## src/rtl/uart_rx.sv

```systemverilog
`timescale 1ns/1ps
// uart_rx: 8N1 UART receiver.
//   Synchronises the asynchronous rx_i line into clk_i, finds the start-bit
//   falling edge, samples each bit at its centre and emits one byte per frame.
// Ports:
//   clk_i        system clock
//   rst_i        asynchronous, active-high reset
//   rx_i         serial input, idles high
//   data_o       last correctly framed byte (LSB = first data bit)
//   data_v_o     1-cycle strobe, data_o updated this cycle
//   frame_err_o  1-cycle strobe, stop bit sampled low
//   busy_o       high while a frame is in progress
module uart_rx #(
  parameter int unsigned CLKS_PER_BIT = 104,
  parameter int unsigned SYNC_STAGES  = 2
) (
  input  logic       clk_i,
  input  logic       rst_i,
  input  logic       rx_i,
  output logic [7:0] data_o,
  output logic       data_v_o,
  output logic       frame_err_o,
  output logic       busy_o
);

  localparam int unsigned CW = $clog2(CLKS_PER_BIT);
  localparam logic [CW-1:0] CntLast = CW'(CLKS_PER_BIT - 1);
  localparam logic [CW-1:0] CntHalf = CW'(CLKS_PER_BIT / 2 - 1);

  typedef enum logic [2:0] {StIdle, StStart, StData, StStop, StBreak} state_e;

  state_e                 state_q, state_d;
  logic [SYNC_STAGES-1:0] sync_q;
  logic                   rx_s;
  logic                   rx_prev_q;
  logic                   fall;
  logic [CW-1:0]          cnt_q, cnt_d;
  logic [2:0]             bit_q, bit_d;
  logic [7:0]             shift_q, shift_d;
  logic [7:0]             data_q, data_d;
  logic                   data_v_q, data_v_d;
  logic                   ferr_q, ferr_d;
  logic                   cnt_last;

  // Sync flops reset to 1 so the line is assumed idle out of reset.
  always_ff @(posedge clk_i or posedge rst_i) begin
    if (rst_i) begin
      sync_q    <= '1;
      rx_prev_q <= 1'b1;
    end else begin
      sync_q    <= {sync_q[SYNC_STAGES-2:0], rx_i};
      rx_prev_q <= rx_s;
    end
  end

  assign rx_s     = sync_q[SYNC_STAGES-1];
  assign fall     = rx_prev_q & ~rx_s;
  assign cnt_last = (cnt_q == CntLast);

  always_comb begin
    state_d  = state_q;
    cnt_d    = cnt_q;
    bit_d    = bit_q;
    shift_d  = shift_q;
    data_d   = data_q;
    data_v_d = 1'b0;
    ferr_d   = 1'b0;
    unique case (state_q)
      StIdle: begin
        cnt_d = '0;
        if (fall) state_d = StStart;
      end
      StStart: begin
        if (cnt_q == CntHalf) begin
          // A start bit that is high again at its centre was a glitch.
          state_d = rx_s ? StIdle : StData;
          cnt_d   = '0;
          bit_d   = 3'd0;
        end else begin
          cnt_d = cnt_q + 1'b1;
        end
      end
      StData: begin
        if (cnt_last) begin
          cnt_d          = '0;
          shift_d[bit_q] = rx_s;
          if (bit_q == 3'd7) state_d = StStop;
          else               bit_d   = bit_q + 3'd1;
        end else begin
          cnt_d = cnt_q + 1'b1;
        end
      end
      StStop: begin
        if (cnt_last) begin
          cnt_d = '0;
          if (rx_s) begin
            data_d   = shift_q;
            data_v_d = 1'b1;
            state_d  = StIdle;
          end else begin
            ferr_d  = 1'b1;
            state_d = StBreak;
          end
        end else begin
          cnt_d = cnt_q + 1'b1;
        end
      end
      StBreak: begin
        // Hold off until the line returns high so a stuck-low line cannot retrigger.
        cnt_d = '0;
        if (rx_s) state_d = StIdle;
      end
      default: state_d = StIdle;
    endcase
  end

  always_ff @(posedge clk_i or posedge rst_i) begin
    if (rst_i) begin
      state_q  <= StIdle;
      cnt_q    <= '0;
      bit_q    <= 3'd0;
      shift_q  <= 8'h00;
      data_q   <= 8'h00;
      data_v_q <= 1'b0;
      ferr_q   <= 1'b0;
    end else begin
      state_q  <= state_d;
      cnt_q    <= cnt_d;
      bit_q    <= bit_d;
      shift_q  <= shift_d;
      data_q   <= data_d;
      data_v_q <= data_v_d;
      ferr_q   <= ferr_d;
    end
  end

  assign data_o      = data_q;
  assign data_v_o    = data_v_q;
  assign frame_err_o = ferr_q;
  assign busy_o      = (state_q != StIdle);

endmodule

```

## config.mk

```make
export PLATFORM = ihp-sg13g2
export DESIGN_NAME = uart_rx
export DESIGN_NICKNAME = d
export VERILOG_FILES = /design/src/rtl/uart_rx.sv
export SDC_FILE = /design/constraint.sdc
export NUM_CORES = 1
export LEC_CHECK = 0
export BUFFER_PORTS_ARGS = -buffer_cell sg13g2_buf_4
export CORE_ASPECT_RATIO = 0.75
export CORE_MARGIN = 20
export CORE_UTILIZATION = 53
export DETAILED_ROUTE_END_ITERATION = 12
export PLACE_DENSITY = 0.79
export SYNTH_ARGS = -nofsm -noshare
export SYNTH_HDL_FRONTEND = slang
export SYNTH_SLANG_ARGS = --single-unit
```

## constraint.sdc

```tcl
create_clock -name clk_i -period 1.5 [get_ports clk_i]
set_clock_uncertainty 0.1 [all_clocks]
set_input_delay 0.3 -clock clk_i [delete_from_list [all_inputs] [get_ports clk_i]]
set_output_delay 0.3 -clock clk_i [all_outputs]
set_load 0.02 [all_outputs]
```

# After elaboration in Yosys (flattened, before gate mapping)
# Index checks and enable logic that the tools add are counted.
# W data, S select, Z words.
dict set report totals {
  register_bits 34
  in_bits 3
  output_inout_bits 11
  word_cells 65
}
dict set report classes {
  n_addsub 2
  order_cmp 2
  n_eq_ne 14
  n_mux 25
  bitwise 2
  reduce_logical 11
}
# cell count
set ops {}
lappend ops {{$mux W3} 10}
lappend ops {{$pmux W7 S3} 1}
lappend ops {{$pmux W3 S5} 1}
lappend ops {{$mux W7} 2}
lappend ops {{$ne A2 B2 Y1 const B} 7}
lappend ops {{$bwmux W8} 1}
lappend ops {{$add A7 B1 Y7 const B} 1}
lappend ops {{$eq A7 B6 Y1 const B} 1}
lappend ops {{$eq A7 B7 Y1 const B} 1}
lappend ops {{$mux W1} 7}
lappend ops {{$eq A3 B2 Y1 const B} 2}
lappend ops {{$eq A3 B3 Y1 const B} 2}
lappend ops {{$pmux W3 S2} 1}
lappend ops {{$reduce_and A6 Y1} 1}
lappend ops {{$reduce_bool A3 Y1} 2}
lappend ops {{$lt A3 B4 Y1 const B} 1}
lappend ops {{$reduce_and A4 Y1} 1}
lappend ops {{$reduce_or A2 Y1} 2}
lappend ops {{$add A3 B1 Y3 const B} 1}
lappend ops {{$demux W1 S3} 1}
lappend ops {{$eq A3 B1 Y1 const B} 1}
lappend ops {{$ge A3 B1 Y1 const B} 1}
lappend ops {{$logic_not A3 Y1} 1}
lappend ops {{$reduce_and A3 Y1} 1}
lappend ops {{other kinds (6)} 6}

# Depth between registers and ports, before layout
# Gate-level depths: netlist (run 1).
dict set report logic_depth {
  depth_word 5
  depth_mapped 7
  depth_no_buf 4
}

# Least setup slack after synthesis (run 1)
# Ideal clock, no wire load.
dict set report synth_timing {
  kind {reg2reg}
  startpoint {register cnt_q[2]}
  endpoint {register data_q[0] (netlist: data_o[0])}
  setup_time_ns 0.119
  arrival_time_ns 0.961
  t_required_ns 1.281
  slack_ns 0.321
  path_stages_with_launch 7
  n_path_buf 2
  period_less_slack_ns 1.179
  cell_sequence {dfrbpq_1 -> and3_2 -> and4_1 -> buf_4 -> nand3_1 -> buf_4 -> mux2_1}
}
dict set report synth_via {
  elab_chain_len 2
}
# item line_no
set synth_rtl {}
lappend synth_rtl {{start, declared} 37} ;# logic [CW-1:0] cnt_q, cnt_d;
lappend synth_rtl {{start signal, assigned} 128} ;# cnt_q <= cnt_d;
lappend synth_rtl {{$eq A7 B7 Y1} 58} ;# assign cnt_last = (cnt_q == CntLast);
lappend synth_rtl {{$reduce_and A3 Y1 (no line)} n/a}
lappend synth_rtl {{end signal, assigned} 131} ;# data_q <= data_d;
lappend synth_rtl {{end, declared} 40} ;# logic [7:0] data_q, data_d;
# No other way between the ends.
# A chain may end at the register's enable or synchronous reset.

# Worst setup path after layout (run 1)
dict set report layout_timing {
  startpoint {register cnt_q[2]}
  endpoint {register shift_q[4]}
}
dict set report layout_via {
  elab_chain_len 2
}
# item line_no
set layout_rtl {}
lappend layout_rtl {{$eq A7 B7 Y1} 58}
lappend layout_rtl {{$reduce_and A2 Y1 (no line)} n/a}
lappend layout_rtl {{end signal, assigned} 130} ;# shift_q <= shift_d;
lappend layout_rtl {{end, declared} 39} ;# logic [7:0] shift_q, shift_d;
# No other way between the ends.

==> results.sh, run 1 <==
export IMPL_cts_buffers=9
export IMPL_start_kind="flop"
export IMPL_routed_wl_um=4610
export IMPL_postCtsSetupRepairBufs=0
export IMPL_root_buffer="buf_4"
export IMPL_p_per_area_nw_per_um2=612
export IMPL_cp_slowest_cell="dfrbpq_1"
export IMPL_maxCapViolations=0
export IMPL_synth_warnings=1
export IMPL_final_cell_mix="dfrbpq_1 (34), buf_4 (22), mux2_1 (17)"
export IMPL_num_rows=16
export IMPL_metal4_usage_pct=0
export IMPL_syn_cell_area_um2=2900
export IMPL_fin_area_um2=3270
export IMPL_setup_viol=0
export IMPL_fin_nets=181
export IMPL_cts_num_sinks=34
export IMPL_drv_fanout=0
export IMPL_coreArea_um2=5140
export IMPL_slew_limit_headroom_pct=90.5
export IMPL_busiest_layer="Metal2"
export IMPL_cp_buffers_inverters=1
export IMPL_finalCriticalPeriod_ns=1.30
export IMPL_grt_max_degree=9
export IMPL_first_pass_iters=4
export IMPL_tightest_slew_ns=0.239
export IMPL_wl_per_cell_um=25.3
export IMPL_grt_remaining_overflow=0
export IMPL_ctsHoldBuffers=0
export IMPL_viasPerCell=6.71
export IMPL_status="finished, final reports clean"
export IMPL_first_global_vias=1227
export IMPL_port_buffers=13
export IMPL_cts_resized_gates=0
export IMPL_arrival_ns=1.31
export IMPL_hold_viol=0
export IMPL_io_pins=14
export IMPL_critical_path_class="flop to flop"
export IMPL_die_h_um=104
export IMPL_end_kind="flop"
export IMPL_min_path_type="primary input to flop"
export IMPL_path_delay_family="simple AND/OR/NAND/NOR gates"
export IMPL_drive_above_1_share_pct=15.9
export IMPL_diodes=0
export IMPL_path_clk_slew_ns=0.04
export IMPL_htree_levels=3
export IMPL_ir_drop_uv=3780
export IMPL_worstPathRequired_ns=1.51
export IMPL_initial_utilization_pct=56.4
export IMPL_hpwl_um=3340
export IMPL_drtIter0Drc=50
export IMPL_crit_chain="and3_2, and4_1, buf_1, nand3_1, mux2_1"
export IMPL_syn_nets=148
export IMPL_gp_congestion=0.479
export IMPL_grt_pass1_wl_um=7680
export IMPL_postSynthCellCount=145
export IMPL_grt_util_all_layers_pct=5.43
export IMPL_yosysUniqueCellTypes=30
export IMPL_rsz0062_at_grt="false"
export IMPL_layout_commonest_cell="dfrbpq_1"
export IMPL_report_final_slew_viol_count=0
export IMPL_cellLeakagePower_nw=133
export IMPL_use_metal3_pct=8.91
export IMPL_drcViolationCount=0
export IMPL_num_tap_cells=0
export IMPL_cts_max_path_buffers=2
export IMPL_postRouteAntennaNets=0
export IMPL_synth_avg_cell_area_um2=20.0
export IMPL_syn_to_final_growth_pct=12.8
export IMPL_yosysSeqAreaShare_pct=57.5
export IMPL_clock_latency_ns=0.22
export IMPL_dpl_cell_area_um2=3100
export IMPL_cts_tree="built"
export IMPL_gr_usage_metal2_pct=13.4
export IMPL_hold_slack_ns=0.0936
export IMPL_chipWidth_um=125
export IMPL_cp_max_fo=7
export IMPL_stdcell_count=182
export IMPL_finalSetupTns_ns=0
export IMPL_vias=1221
export IMPL_finalPower_mw=2.00
export IMPL_place_inst=167
export IMPL_fmax_mhz=771
export IMPL_ys_ff_latch=34
export IMPL_antenna_found_initial=0
export IMPL_fp_dieArea_um2=13000
export IMPL_post_route_period_util_pct=86.5
export IMPL_critical_path_max_stage_delay_ns=0.24
==> routing by layer <==
metal,up-vias,routed length [um]
Metal3,37,2160
Metal2,570,2300
Metal1,614,-
Metal4,0,144
Metal5,-,0
==> cells in the mapped netlist <==
| cell type | count | area, um^2 |
|---|---|---|
| dfrbpq_1 | 34 | 1670 |
| mux2_1 | 17 | 308 |
| nor2_1 | 15 | 109 |
| nand3_1 | 13 | 118 |
| nor3_1 | 9 | 81.6 |
| a21oi_1 | 8 | 72.6 |
| nor2b_1 | 7 | 63.5 |
| nand4_1 | 5 | 54.4 |
| inv_1 | 4 | 21.8 |
| nand2_1 | 4 | 29.0 |
| a22oi_1 | 3 | 32.5 |
| and4_1 | 3 | 43.5 |
| and2_1 | 2 | 18.1 |
| buf_4 | 2 | 29.0 |
| buf_8 | 2 | 47.2 |
| o21ai_1 | 2 | 18.1 |
| or2_1 | 2 | 18.1 |
| a21o_1 | 1 | 12.7 |
| a221oi_1 | 1 | 14.5 |
| and2_2 | 1 | 10.9 |
| and3_1 | 1 | 12.7 |
| and3_2 | 1 | 12.7 |
| buf_1 | 1 | 7.26 |
| buf_2 | 1 | 9.07 |
| inv_2 | 1 | 7.26 |
| mux2_2 | 1 | 20.0 |
| nor2_2 | 1 | 10.9 |
| nor4_1 | 1 | 10.9 |
| nor4_2 | 1 | 21.8 |
| xnor2_1 | 1 | 14.5 |
==> where the power goes <==
group / internal (mW) / switching [mW]
Combinational: 0.0817 / 0.0922
Clock: 0.231 / 0.219
Sequential: 1.31 / 0.0636
Total: 1.62 / 0.375
==> final timing paths <==
| kind | startpoint | to | slack, ns | depth (start not counted) |
|---|---|---|---|---|
| min in group asynchronous | rst_i | state_q[0] | 0.31 | 2 |
| setup reg to reg | cnt_q[2] | shift_q[4] | 0.20 | 5 |
| hold reg to reg | sync_q[0] | sync_q[1] | 0.10 | 0 |
| max in group asynchronous | rst_i | data_o[5] | 0.69 | 3 |
| hold / removal | rx_i | sync_q[0] | 0.09 | 2 |
| setup / recovery | cnt_q[2] | shift_q[4] | 0.20 | 5 |
==> layout make-up <==
cell class                      count  area (um^2)
Clock buffer                        9          131
Timing Repair Buffer               28          299
Sequential cell                    34         1670
Multi-Input combinational cell    100         1110
Fill cell                         262         1870
Clock inverter                      6         32.7
Inverter                            5         29.0
==> per-stage QoR <==
step                      util [%]  setup WS (ns)
final                         63.6          0.202
after global placement        60.4          0.259
after floorplan                  -          0.303
after CTS                     63.6          0.201
after detailed placement      60.4          0.232
after global routing          63.6          0.110
==> flip-flops by register name (all words and copies together) (netlist names) <==
register and flops:
state_q 3, bit_q 3, cnt_q 7, frame_err_o 1, rx_prev_q 1, sync_q 2
data_o 8, shift_q 8, data_v_o 1
==> cell families after synthesis <==
logic type / count (synthesis) / synth area share (%)
buffers and inverters: 11 / 4.20
AOI/OAI and AO/OA: 15 / 5.20
muxes: 18 / 11.3
DFF: 34 / 57.5
and+or+nand+nor: 66 / 21.2
xor gates and xnor gates: 1 / 0.501
No activity file was read; power rests on OpenSTA's default activity.
==> inputs of run 2 (changes only) <==
--- a/config.mk
+++ b/config.mk
@@ -5,12 +5,13 @@
 export SDC_FILE = /design/constraint.sdc
 export NUM_CORES = 1
 export LEC_CHECK = 0
+export ABC_AREA = 1
 export BUFFER_PORTS_ARGS = -buffer_cell sg13g2_buf_4
 export CORE_ASPECT_RATIO = 0.75
 export CORE_MARGIN = 20
 export CORE_UTILIZATION = 53
 export DETAILED_ROUTE_END_ITERATION = 12
-export PLACE_DENSITY = 0.79
+export PLACE_DENSITY = 0.78
 export SYNTH_ARGS = -nofsm -noshare
 export SYNTH_HDL_FRONTEND = slang
 export SYNTH_SLANG_ARGS = --single-unit
==> constraint.sdc (replaced) <==
create_clock -name clk_i -period 1.34 [get_ports clk_i]
set_clock_uncertainty 0.1 [all_clocks]
set_input_delay 0.268 -clock clk_i [delete_from_list [all_inputs] [get_ports clk_i]]
set_output_delay 0.268 -clock clk_i [all_outputs]
set_load 0.02 [all_outputs]
==> run 2 against run 1 <==
Final area rose by 3.2%; combinational power rose to 2.9 times the previous value; synthesized area increased by 3.2%; clock power increased by 10%; clock-buffer cell count unchanged; core utilization grew 0.92 points; hold slack lost 0.021 ns; total power rose by 29%; highest routed layer unchanged; largest cell class unchanged; first-iteration DRC count is 150% higher; final cell count rose by 21%; wire length fell by 2.7%; flip-flop and latch count unchanged.
==> results.sh, run 2 <==
export IMPL_internal_power_mw=1.95
export IMPL_pwr_share_seq_pct=61.4
export IMPL_first_global_vias=1320
export IMPL_cellLeakagePower_nw=132
export IMPL_postLayoutCoreUtil_pct=64.5
export IMPL_setup_viol=0
export IMPL_postRouteAntennaNets=0
export IMPL_synth_area_leaders="dfrbpq_1 (56%), nand2_1 (12%), nor2_1 (5.3%), mux2_1 (4.9%), inv_1 (3.1%)"
export IMPL_synthFlopType="dfrbpq_1"
export IMPL_fillers=264
export IMPL_arrival_ns=0.87
export IMPL_cts_max_path_buffers=2
export IMPL_pre_cts_slack_ns=0.141
export IMPL_critical_path_class="flop to output pin"
export IMPL_synth_most_common_cell="nand2_1"
export IMPL_io_pins=14
export IMPL_cp_max_fo=5
export IMPL_fin_nets=220
export IMPL_tightest_slew_ns=0.222
export IMPL_hpwl_um=3440
export IMPL_finalCriticalPeriod_ns=1.23
export IMPL_netSwitchingFraction_pct=24.6
export IMPL_postSynthCellCount=185
export IMPL_ir_drop_uv=6120
export IMPL_chipWidth_um=127
export IMPL_rsz0062_at_grt="false"
export IMPL_cts_buffers=9
export IMPL_num_tap_cells=0
export IMPL_cts_resized_gates=0
export IMPL_postCtsSetupRepairBufs=0
export IMPL_ctsHoldBuffers=0
export IMPL_start_kind="flop"
export IMPL_power_frac_comb_pct=19.3
export IMPL_drive_above_1_share_pct=13.1
export IMPL_grt_pass1_wl_um=7600
export IMPL_layout_commonest_cell="nand2_1"
export IMPL_drv_fanout=0
export IMPL_grt_remaining_overflow=0
export IMPL_coreArea_um2=5230
export IMPL_initial_utilization_pct=57.2
export IMPL_gp_congestion=0.480
export IMPL_first_pass_iters=4
export IMPL_cp_slowest_cell="dfrbpq_1"
export IMPL_min_path_type="primary input to flop"
export IMPL_fp_dieArea_um2=13300
export IMPL_diodes=0
export IMPL_crit_chain="nor2_1, buf_1, nand2_1, buf_4"
export IMPL_syn_cell_area_um2=2990
export IMPL_p_clk_share_pct=19.2
export IMPL_num_rows=16
export IMPL_antenna_found_initial=0
export IMPL_synthTopCellsByCount="nand2_1 (48), dfrbpq_1 (34), nor2_1 (22), inv_1 (17)"
export IMPL_yosysUniqueCellTypes=19
export IMPL_viasPerCell=5.82
export IMPL_clock_latency_ns=0.22
export IMPL_grt_max_degree=9
export IMPL_die_h_um=105
export IMPL_drtIter0Drc=123
export IMPL_dpl_cell_area_um2=3200
export IMPL_synth_top_area_share_pct=55.7
export IMPL_syn_to_final_growth_pct=12.8
export IMPL_path_clk_slew_ns=0.04
export IMPL_slew_limit_headroom_pct=91.1
export IMPL_finalSetupTns_ns=0
export IMPL_fmax_mhz=810
export IMPL_synth_warnings=1
export IMPL_worstPathRequired_ns=0.97
export IMPL_grt_util_all_layers_pct=5.19
export IMPL_p_sw_mw=0.635
export IMPL_yosysSeqAreaShare_pct=55.7
export IMPL_critical_path_max_stage_delay_ns=0.23
export IMPL_htree_levels=3
export IMPL_hold_slack_ns=0.0726
export IMPL_post_route_period_util_pct=92.2
export IMPL_status="finished, final reports clean"
export IMPL_fin_ws_ns=0.105
export IMPL_report_final_slew_viol_count=0
export IMPL_vias=1286
export IMPL_cts_tree="built"
export IMPL_p_per_area_nw_per_um2=766
export IMPL_port_buffers=13
export IMPL_wl_per_cell_um=20.3
export IMPL_root_buffer="buf_4"
export IMPL_syn_nets=188
export IMPL_cts_num_sinks=34
export IMPL_ys_ff_latch=34
export IMPL_drcViolationCount=0
export IMPL_final_cell_mix="nand2_1 (47), dfrbpq_1 (34), inv_1 (23)"
export IMPL_maxCapViolations=0
export IMPL_routed_wl_um=4480
export IMPL_synth_avg_cell_area_um2=16.2
export IMPL_yosysTopAreaCell="dfrbpq_1"
export IMPL_hold_viol=0
export IMPL_end_kind="output pin"
export IMPL_fin_area_um2=3370
==> run 2: worst paths after layout <==
path                       startpoint         end  slack [ns]  depth (start not counted)
setup / recovery           state_q[1]      busy_o        0.11                          4
hold / removal                   rx_i   sync_q[0]        0.07                          2
setup reg to reg           state_q[2]   data_o[7]        0.12                          6
hold reg to reg             sync_q[0]   sync_q[1]        0.09                          0
max in group asynchronous       rst_i    cnt_q[2]        0.56                          3
min in group asynchronous       rst_i  shift_q[3]        0.29                          2
==> run 2: worst max-delay path, delay by kind of cell, from the launching register on <==
kind / cells / cell delay (ns)
buffers and inverters: 2 / 0.23
AND/OR/NAND/NOR: 2 / 0.20
flip-flops: 1 / 0.23
==> run 2: power groups by stage <==
stage	sequential, mW	combinational (mW)	clock (mW)
detailed placement	1.60	0.488	0
global placement	1.59	0.468	0
CTS	1.58	0.491	0.509
global route	1.60	0.571	0.550
finish	1.58	0.499	0.496
floorplan	1.58	0.376	0
==> run 2: routing by layer <==
layer   wire length, um  GRT usage, %  share of wire (%)
Metal5                0             0                  0
Metal4               81             0                1.8
Metal2             2230          12.2                 50
Metal3             2170          8.94                 48
==> run 2: area by class of cell <==
class	count	area (um^2)	share of cell area, %
clock inverters	6	32.7	0.969
multi-input cells	131	1180	35.0
repair buffers	23	261	7.75
clock buffers	9	131	3.88
inverters	18	99.8	2.96
flip-flops and latches	34	1670	49.4
==> run 2: stage by stage <==
stage | instances | power, mW
after global placement | 206 | 2.06
final | 221 | 2.58
after floorplan | 185 | 1.95
after CTS | 221 | 2.58
after global routing | 221 | 2.72
after detailed placement | 206 | 2.09
==> run 2: cells by family after synthesis <==
family | Yosys count | synth area share, %
AND/OR/NAND/NOR | 105 | 28.3
multiplexers | 8 | 4.86
buffers and inverters | 20 | 4.92
XOR/XNOR | 4 | 1.94
AO/OA/AOI/OAI | 14 | 4.25
flip-flops | 34 | 55.7
==> inputs of run 3 (changes only) <==
--- a/config.mk
+++ b/config.mk
@@ -6,12 +6,13 @@
 export NUM_CORES = 1
 export LEC_CHECK = 0
 export ABC_AREA = 1
-export BUFFER_PORTS_ARGS = -buffer_cell sg13g2_buf_4
 export CORE_ASPECT_RATIO = 0.75
 export CORE_MARGIN = 20
 export CORE_UTILIZATION = 53
 export DETAILED_ROUTE_END_ITERATION = 12
-export PLACE_DENSITY = 0.78
+export DONT_BUFFER_PORTS = 1
+export PLACE_DENSITY = 0.75
+export SLEW_MARGIN = 5
 export SYNTH_ARGS = -nofsm -noshare
 export SYNTH_HDL_FRONTEND = slang
 export SYNTH_SLANG_ARGS = --single-unit
==> run 3 against run 2 <==
Maximum frequency is 1.0% higher; total power hardly changed; non-clock buffer count is 12 lower; combinational power hardly changed; final area is 4.5% lower; via count is 0.62% lower; critical endpoint unchanged; largest cell class unchanged; highest routed layer unchanged.
==> results.sh, run 3 (synthesis gave the netlist of run 2 again) <==
export IMPL_drv_fanout=0
export IMPL_worstPathRequired_ns=0.97
export IMPL_place_inst=193
export IMPL_htree_levels=3
export IMPL_fin_ws_ns=0.118
export IMPL_cellLeakagePower_nw=142
export IMPL_cp_max_fo=6
export IMPL_grt_pass1_wl_um=7500
export IMPL_p_per_area_nw_per_um2=801
export IMPL_num_tap_cells=0
export IMPL_metal2_length_um=2310
export IMPL_finalCriticalPeriod_ns=1.22
export IMPL_internal_power_mw=1.93
export IMPL_coreArea_um2=5230
export IMPL_fmax_mhz=818
export IMPL_metal4_length_um=194
export IMPL_io_pins=14
export IMPL_initial_utilization_pct=57.2
export IMPL_fp_dieArea_um2=13300
export IMPL_cts_num_sinks=34
export IMPL_first_global_vias=1269
export IMPL_clock_latency_ns=0.22
export IMPL_final_cell_mix="nand2_1 (47), dfrbpq_1 (34), inv_1 (23)"
export IMPL_grt_remaining_overflow=0
export IMPL_routed_wl_um=4630
export IMPL_path_clk_slew_ns=0.04
export IMPL_vias=1278
export IMPL_grt_util_all_layers_pct=5.21
export IMPL_pwr_share_seq_pct=61.3
export IMPL_cts_tree="built"
export IMPL_first_pass_iters=4
export IMPL_tightest_slew_ns=0.241
export IMPL_maxCapViolations=0
export IMPL_diodes=0
export IMPL_wl_per_cell_um=22.2
export IMPL_netSwitchingFraction_pct=25.1
export IMPL_port_buffers=0
export IMPL_chipWidth_um=127
export IMPL_min_path_type="flop to flop"
export IMPL_num_rows=16
export IMPL_p_clk_share_pct=19.3
export IMPL_viasPerCell=6.11
export IMPL_stdcell_count=209
export IMPL_wl_metal3_um=2130
export IMPL_fin_nets=208
export IMPL_drcViolationCount=0
export IMPL_antenna_found_initial=0
export IMPL_start_kind="flop"
export IMPL_top_layer_used="Metal4"
export IMPL_postCtsSetupRepairBufs=0
export IMPL_layout_commonest_cell="nand2_1"
export IMPL_arrival_ns=0.85
export IMPL_drive_above_1_share_pct=9.09
export IMPL_cts_max_path_buffers=2
export IMPL_hpwl_um=3420
export IMPL_status="finished, final reports clean"
export IMPL_setup_viol=0
export IMPL_end_kind="output pin"
export IMPL_ir_drop_uv=10900
export IMPL_root_buffer="buf_4"
export IMPL_critical_path_class="flop to output pin"
export IMPL_slew_limit_headroom_pct=90.4
export IMPL_hold_viol=0
export IMPL_drtIter0Drc=102
export IMPL_p_sw_mw=0.647
export IMPL_gp_congestion=0.480
export IMPL_pre_cts_slack_ns=0.133
export IMPL_syn_to_final_growth_pct=7.71
export IMPL_power_frac_comb_pct=19.4
export IMPL_die_h_um=105
export IMPL_post_route_period_util_pct=91.2
export IMPL_report_final_slew_viol_count=0
export IMPL_cts_buffers=9
export IMPL_postRouteAntennaNets=0
export IMPL_grt_max_degree=9
## run 3: final cells by class
cell class	instances	area [um^2]
flip-flops and latches	34	1670
inverters	18	99.8
clock buffers	9	131
fillers	261	2010
multi-input cells	131	1180
repair buffers	11	107
clock inverters	6	32.7
## run 3: timing repair
item	CTS	global route
hold endpoints to repair	1	0
resized for setup	0	2
hold buffers	1	0
endpoints found under the setup margin	0	3
## run 3: path summary, 6_finish.rpt
path,from,end,slack (ns),cells past startpoint
worst max-delay path,state_q[1],busy_o,0.12,2
worst min register to register,sync_q[0],sync_q[1],0.1,0
min in group asynchronous,rst_i,bit_q[2],0.21,1
worst min-delay path,sync_q[0],sync_q[1],0.1,0
max in group asynchronous,rst_i,cnt_q[0],0.62,2
worst max register to register,state_q[2],shift_q[3],0.13,7
## run 3: worst max-delay path, stage by stage, from the launching register on
cell	delay (ns)
dfrbpq_1	0.22
nor2_1	0.20
nand2_1	0.22
## run 3: through the flow
| step | setup TNS [ns] | area, um^2 | utilization, % | hold WS (ns) | total power, mW |
|---|---|---|---|---|---|
| floorplan | 0 | 2990 | - | 0.0836 | 1.95 |
| global placement | 0 | 3030 | 58.0 | 0.0870 | 2.04 |
| detailed placement | 0 | 3030 | 58.0 | 0.0907 | 2.07 |
| CTS | 0 | 3210 | 61.5 | 0.101 | 2.58 |
| global route | -0.00164 | 3220 | 61.6 | 0.105 | 2.72 |
| finish | 0 | 3220 | 61.6 | 0.0992 | 2.58 |
## run 3: power groups by stage
stage	Clock (mW)	Sequential, mW	Combinational [mW]
3_3_place_gp	0	1.59	0.456
5_1_grt	0.558	1.59	0.568
6_report	0.499	1.58	0.499
2_1_floorplan	0	1.58	0.376
3_5_place_dp	0	1.59	0.481
4_1_cts	0.516	1.58	0.487
## run 3: routing by layer
metal	vias to the layer above	track usage, %
Metal2	567	12.6
Metal5	-	0
Metal3	39	8.73
Metal4	0	0
Metal1	672	-
